--- config.mk ---
export PLATFORM = ihp-sg13g2
export DESIGN_NAME = aes_key_schedule_flat
export DESIGN_NICKNAME = d
export VERILOG_FILES = /design/src/rtl/aes_key_schedule_if.sv /design/src/rtl/aes_key_schedule.sv /design/src/flat_wrapper.sv
export SDC_FILE = /design/constraint.sdc
export NUM_CORES = 2
export LEC_CHECK = 0
export BUFFER_PORTS_ARGS = -buffer_cell sg13g2_buf_4
export CORE_MARGIN = 30
export CORE_UTILIZATION = 23
export DETAILED_ROUTE_END_ITERATION = 7
export PLACE_DENSITY = 0.43
export SYNTH_ARGS = -nofsm -noshare
export SYNTH_HDL_FRONTEND = slang
export SYNTH_SLANG_ARGS = --single-unit
--- constraint.sdc ---
create_clock -name CLOCK_50 -period 3.6 [get_ports CLOCK_50]
set_input_delay 0.54 -clock CLOCK_50 [delete_from_list [all_inputs] [get_ports CLOCK_50]]
set_output_delay 0.54 -clock CLOCK_50 [all_outputs]
set_load 0.01 [all_outputs]
--- src/rtl/aes_key_schedule_if.sv ---
// Key-load handshake and round-key read port between the AES key schedule
// and the cipher datapath that feeds it keys and reads round keys back.
interface aes_key_schedule_if;
  logic [127:0] key_in;
  logic         key_valid;
  logic         key_ready;
  logic         busy;
  logic         keys_valid;
  logic [3:0]   rk_addr;
  logic [127:0] rk_data;

  modport master (
    output key_in, key_valid, rk_addr,
    input  key_ready, busy, keys_valid, rk_data
  );

  modport slave (
    input  key_in, key_valid, rk_addr,
    output key_ready, busy, keys_valid, rk_data
  );
endinterface

--- src/rtl/aes_key_schedule.sv ---
// AES-128 key schedule: one expansion stage iterated once per cycle fills an
// 11-entry round-key register file, read back through a registered port.
module aes_key_schedule #(
  parameter int NUM_ROUNDS = 10
) (
  input logic              CLOCK_50,
  input logic              rst_n,
  aes_key_schedule_if.slave ks
);

  localparam logic [1:0] ST_IDLE   = 2'd0;
  localparam logic [1:0] ST_EXPAND = 2'd1;
  localparam logic [1:0] ST_DONE   = 2'd2;

  localparam logic [3:0] LAST_R  = 4'(NUM_ROUNDS - 1);
  localparam logic [3:0] MAX_IDX = 4'(NUM_ROUNDS);

  localparam logic [0:255][7:0] SBOX = {
    128'h637c777bf26b6fc53001672bfed7ab76,
    128'hca82c97dfa5947f0add4a2af9ca472c0,
    128'hb7fd9326363ff7cc34a5e5f171d83115,
    128'h04c723c31896059a071280e2eb27b275,
    128'h09832c1a1b6e5aa0523bd6b329e32f84,
    128'h53d100ed20fcb15b6acbbe394a4c58cf,
    128'hd0efaafb434d338545f9027f503c9fa8,
    128'h51a3408f929d38f5bcb6da2110fff3d2,
    128'hcd0c13ec5f974417c4a77e3d645d1973,
    128'h60814fdc222a908846eeb814de5e0bdb,
    128'he0323a0a4906245cc2d3ac629195e479,
    128'he7c8376d8dd54ea96c56f4ea657aae08,
    128'hba78252e1ca6b4c6e8dd741f4bbd8b8a,
    128'h703eb5664803f60e613557b986c11d9e,
    128'he1f8981169d98e949b1e87e9ce5528df,
    128'h8ca1890dbfe6426841992d0fb054bb16
  };

  logic [1:0]   state;
  logic [3:0]   r;
  logic [127:0] rk [0:NUM_ROUNDS];
  logic [127:0] cur_key;
  logic [127:0] nxt_key;
  logic         accept;

  function automatic logic [7:0] rcon(input logic [3:0] round);
    case (round)
      4'd0:    rcon = 8'h01;
      4'd1:    rcon = 8'h02;
      4'd2:    rcon = 8'h04;
      4'd3:    rcon = 8'h08;
      4'd4:    rcon = 8'h10;
      4'd5:    rcon = 8'h20;
      4'd6:    rcon = 8'h40;
      4'd7:    rcon = 8'h80;
      4'd8:    rcon = 8'h1b;
      4'd9:    rcon = 8'h36;
      default: rcon = 8'h00;
    endcase
  endfunction

  function automatic logic [31:0] sub_word(input logic [31:0] w);
    sub_word = {SBOX[w[31:24]], SBOX[w[23:16]], SBOX[w[15:8]], SBOX[w[7:0]]};
  endfunction

  function automatic logic [127:0] key_expand(input logic [127:0] k,
                                              input logic [3:0]   round);
    logic [31:0] t, n0, n1, n2, n3;
    t  = sub_word({k[23:0], k[31:24]}) ^ {rcon(round), 24'h0};
    n0 = k[127:96] ^ t;
    n1 = k[95:64]  ^ n0;
    n2 = k[63:32]  ^ n1;
    n3 = k[31:0]   ^ n2;
    key_expand = {n0, n1, n2, n3};
  endfunction

  assign ks.key_ready  = (state != ST_EXPAND);
  assign ks.busy       = (state == ST_EXPAND);
  assign ks.keys_valid = (state == ST_DONE);
  assign accept        = ks.key_valid && ks.key_ready;

  // The single expansion stage always works on the key of the current round.
  assign cur_key = rk[r];
  assign nxt_key = key_expand(cur_key, r);

  always_ff @(posedge CLOCK_50 or negedge rst_n) begin
    if (!rst_n) begin
      state <= ST_IDLE;
      r     <= '0;
      for (int i = 0; i <= NUM_ROUNDS; i++) rk[i] <= '0;
    end else if (state == ST_EXPAND) begin
      rk[r + 4'd1] <= nxt_key;
      r            <= r + 4'd1;
      if (r == LAST_R) state <= ST_DONE;
    end else if (accept) begin
      rk[0] <= ks.key_in;
      r     <= '0;
      state <= ST_EXPAND;
    end
  end

  // Read port samples the register file before this edge's write lands.
  always_ff @(posedge CLOCK_50 or negedge rst_n) begin
    if (!rst_n) ks.rk_data <= '0;
    else        ks.rk_data <= (ks.rk_addr <= MAX_IDX) ? rk[ks.rk_addr] : '0;
  end

endmodule

--- src/flat_wrapper.sv ---
// flat-port wrapper written by rule: the top's interface ports become plain ports
module aes_key_schedule_flat 
#(
  parameter int NUM_ROUNDS = 10
)
  (CLOCK_50, rst_n, ks_key_in, ks_key_valid, ks_rk_addr, ks_key_ready, ks_busy, ks_keys_valid, ks_rk_data);
  aes_key_schedule_if ks_i ();
  input logic CLOCK_50;
  input logic rst_n;
  input wire logic [$bits(ks_i.key_in)-1:0] ks_key_in;
  input wire logic [$bits(ks_i.key_valid)-1:0] ks_key_valid;
  input wire logic [$bits(ks_i.rk_addr)-1:0] ks_rk_addr;
  output wire logic [$bits(ks_i.key_ready)-1:0] ks_key_ready;
  output wire logic [$bits(ks_i.busy)-1:0] ks_busy;
  output wire logic [$bits(ks_i.keys_valid)-1:0] ks_keys_valid;
  output wire logic [$bits(ks_i.rk_data)-1:0] ks_rk_data;
  assign ks_i.key_in = ks_key_in;
  assign ks_i.key_valid = ks_key_valid;
  assign ks_i.rk_addr = ks_rk_addr;
  assign ks_key_ready = ks_i.key_ready;
  assign ks_busy = ks_i.busy;
  assign ks_keys_valid = ks_i.keys_valid;
  assign ks_rk_data = ks_i.rk_data;
  aes_key_schedule #(.NUM_ROUNDS(NUM_ROUNDS)) u_core (.CLOCK_50(CLOCK_50), .rst_n(rst_n), .ks(ks_i));
endmodule
==> impl_metrics.py <==
metrics = {
    "logic_synthesis": {
        "synthTopCellsByArea": "dfrbpq_1, o21ai_1, mux4_1",
        "netlist_area_um2": 179800,
        "yosys_warnings": 1,
        "ys_ff_latch": 1542,
        "synth.avg_cell_area_um2": 16.37,
        "ys_types": 39,
        "syn_nets": 11120,
        "synth_top_area_cell": "dfrbpq_1",
        "synth_seq_area_share": 0.4201,
        "synthCells": 10990,
        "synth_top_area_share": 0.4201,
        "ys.flop_type": "dfrbpq_1",
    },
    "sta": {
        "setup_violations": 0,
        "fin_crit_ns": 3.516,
        "layout_setup_ws_ns": 0.08420,
        "finalHoldViolations": 0,
        "relSlewSlack": 0.5371,
        "worst_pin_slew_ns": 1.161,
        "fmax_ghz": 0.2844,
        "drv_fanout": 2,
        "grt_setup_unrepaired": "yes",
        "post-route-period-util": 0.9766,
        "finClkSkew_ns": 0.02302,
        "maxSlewViolCount": 0,
    },
    "floorplan": {
        "rows": 233,
        "fp.dieH_um": 944.2,
        "design.die.area_um2": 891500,
        "ios": 266,
        "initial_core_util": 0.2310,
        "num_tap_cells": 0,
        "design.core.area_um2": 778300,
        "die_w_um": 944.2,
    },
    "placement": {
        "place_congestion": 0.5576,
        "hpwl_um": 531900,
        "dp_slack_ns": -1.255,
        "place_inst": 12730,
        "portBuffers": 265,
        "placed_area_um2": 196300,
    },
    "cells_and_area": {
        "final_util": 0.2719,
        "layout-drive-gt1-share": 0.1335,
        "syn_to_final_growth_pct": 17.68,
        "final_nets": 13320,
        "finalInstanceArea_um2": 211600,
        "fillers": 52750,
        "stdcell_count": 13210,
    },
    "grt": {
        "grt_pass1_wl_um": 895500,
        "antenna_found_initial": 25,
        "grt_pass1_vias": 96030,
        "track_usage": 0.09058,
        "grt_start_max_net_pins": 9,
        "overflow": 0,
    },
    "route": {
        "detail_route.wl_per_cell_um": 49.94,
        "wirelength_um": 659500,
        "dr.pass1.iters": 5,
        "vias": 97710,
        "viasPerCell": 7.400,
        "drt_iter0_drc": 7530,
        "drc": 0,
        "postRouteAntennaNets": 0,
    },
    "critical_path": {
        "timing.critical_path.required_ns": 3.90,
        "cp.arrival_ns": 3.81,
        "worstSetupStartpointType": "flop",
        "worstSetupPathType": "reg2reg",
        "r2r_slack_ns": 0.08,
        "end_kind": "flop",
        "crit_fanout": 8,
    },
    "clocking": {
        "clkLatencyLatePin_ns": 0.44,
        "ctsHoldBuffers": 0,
        "cts_num_sinks": 1542,
        "numCtsBuffers": 235,
        "cts_buffer_depth": 4,
        "cts_tree": "built",
        "clk_pin_slew_ns": 0.03,
        "cts_max_level": 5,
        "cts_root_buffer": "buf_16",
    },
    "run_status": {
        "run_status": "complete, but fails checks",
        "violations": "max-fanout violations",
    },
    "worst_hold_path": {
        "hold_class": "in2reg",
    },
    "flow_run": {
        "cap_violations": 0,
    },
}
[worst max-delay path: stages (launching register included)]
cell and delay, ns:
dfrbpq_2 0.24, buf_16 0.11, buf_1 0.08, buf_8 0.07
buf_8 0.08, mux2_1 0.17, mux4_1 0.26, a221oi_1 0.25
buf_8 0.15, buf_1 0.08, buf_1 0.07, and3_2 0.18
buf_8 0.10, a221oi_1 0.07, nor3_1 0.15, o21ai_1 0.09
nand3_1 0.07, a221oi_1 0.08, buf_2 0.12, xnor2_1 0.12
buf_8 0.12, xnor2_1 0.16, buf_8 0.15, xnor2_1 0.14
buf_8 0.13, buf_8 0.08, o21ai_1 0.06
[state kept, by name, summed over array words and instances, names as in the netlist]
register and count:
u_core.r 4, u_core.ks.rk_data 128, u_core.state 2, u_core.rk 1408
[cell usage after synthesis, types with 6 or more instances]
| master | instances |
|---|---|
| nand3_1 | 333 |
| nor3_1 | 133 |
| or4_1 | 22 |
| o21ai_1 | 2227 |
| inv_1 | 88 |
| buf_1 | 721 |
| or3_1 | 27 |
| nor2_1 | 350 |
| a21oi_1 | 382 |
| buf_8 | 107 |
| nand3b_1 | 39 |
| nor2_2 | 9 |
| nand2b_1 | 290 |
| xor2_1 | 24 |
| and3_2 | 13 |
| or2_1 | 28 |
| nor3_2 | 9 |
| mux2_1 | 455 |
| a22oi_1 | 460 |
| nand2_2 | 6 |
| nor2b_1 | 44 |
| nor4_1 | 161 |
| nand4_1 | 77 |
| and2_1 | 62 |
| xnor2_1 | 159 |
| a221oi_1 | 283 |
| dfrbpq_1 | 1542 |
| a21o_1 | 90 |
| buf_4 | 260 |
| mux4_1 | 412 |
| and4_1 | 18 |
| buf_2 | 394 |
| nand2_1 | 1735 |
| and3_1 | 14 |
[metal layers]
metal	GRT usage	part of all wire	wire (µm)
Metal2	0.2049	0.47	310400
Metal3	0.1540	0.47	307300
Metal4	0.007631	0.060	39520
Metal5	0.0004880	0.0034	2256
[cells by family after synthesis]
logic type / Yosys count / synth area share
and+or+nand+nor: 3374 / 0.1554
muxes: 867 / 0.1332
DFF: 1542 / 0.4201
xor gates and xnor gates: 183 / 0.01477
AOI/OAI and AO/OA: 3446 / 0.1889
buffers and inverters: 1574 / 0.08749
[per-stage QoR]
step                 TNS, ns  hold WS, ns
floorplan                  0       0.2698
global placement     -200.33       0.2809
detailed placement   -190.99       0.2875
CTS                 -0.03658      0.07234
global route          -14.23      0.04701
finish                     0       0.2799
[area by class of cell]
class / count / area [µm²] / area share
inverter: 89 / 499.0 / 0.002358
timing repair buffer: 3448 / 35420 / 0.1674
clock inverter: 3 / 19.96 / 0.00009432
antenna: 11 / 59.88 / 0.0002830
clock buffer: 242 / 10980 / 0.05188
multi-input combinational: 7870 / 89090 / 0.4210
sequential: 1542 / 75540 / 0.3570
[worst paths after layout]
check / startpoint / end / cells after the start
max: u_core.r[1] / u_core.rk[1079] / 26
min: ks_key_in[60] / u_core.rk[1340] / 3
min reg2reg: u_core.rk[747] / u_core.rk[747] / 2
max reg2reg: u_core.r[1] / u_core.rk[1079] / 26
min in group asynchronous: rst_n / u_core.ks.rk_data[79] / 2
max in group asynchronous: rst_n / u_core.rk[696] / 7
[placed cells by master, fill, tap and decap left out, types with 82 or more instances in the layout]
cell type / n
a21o_1: 82
nor4_1: 155
nor2_1: 326
buf_16: 262
dfrbpq_1: 1540
a22oi_1: 460
a21oi_1: 360
a221oi_1: 283
mux2_1: 453
nand2b_1: 281
buf_1: 2107
buf_2: 527
mux4_1: 412
xnor2_1: 159
nand3_1: 333
o21ai_1: 2227
nor3_1: 123
inv_1: 86
buf_4: 473
nand2_1: 1709
buf_8: 321
[what timing repair did]
action | 4_1_cts | 5_1_grt
resized for setup | 110 | 336
endpoints found under the setup margin | 940 | 828
setup buffers | 68 | 160
pin swaps | 64 | 153
Power is not shown: default switching activity piles up to over one toggle a cycle in this logic, so the estimate is an artifact.
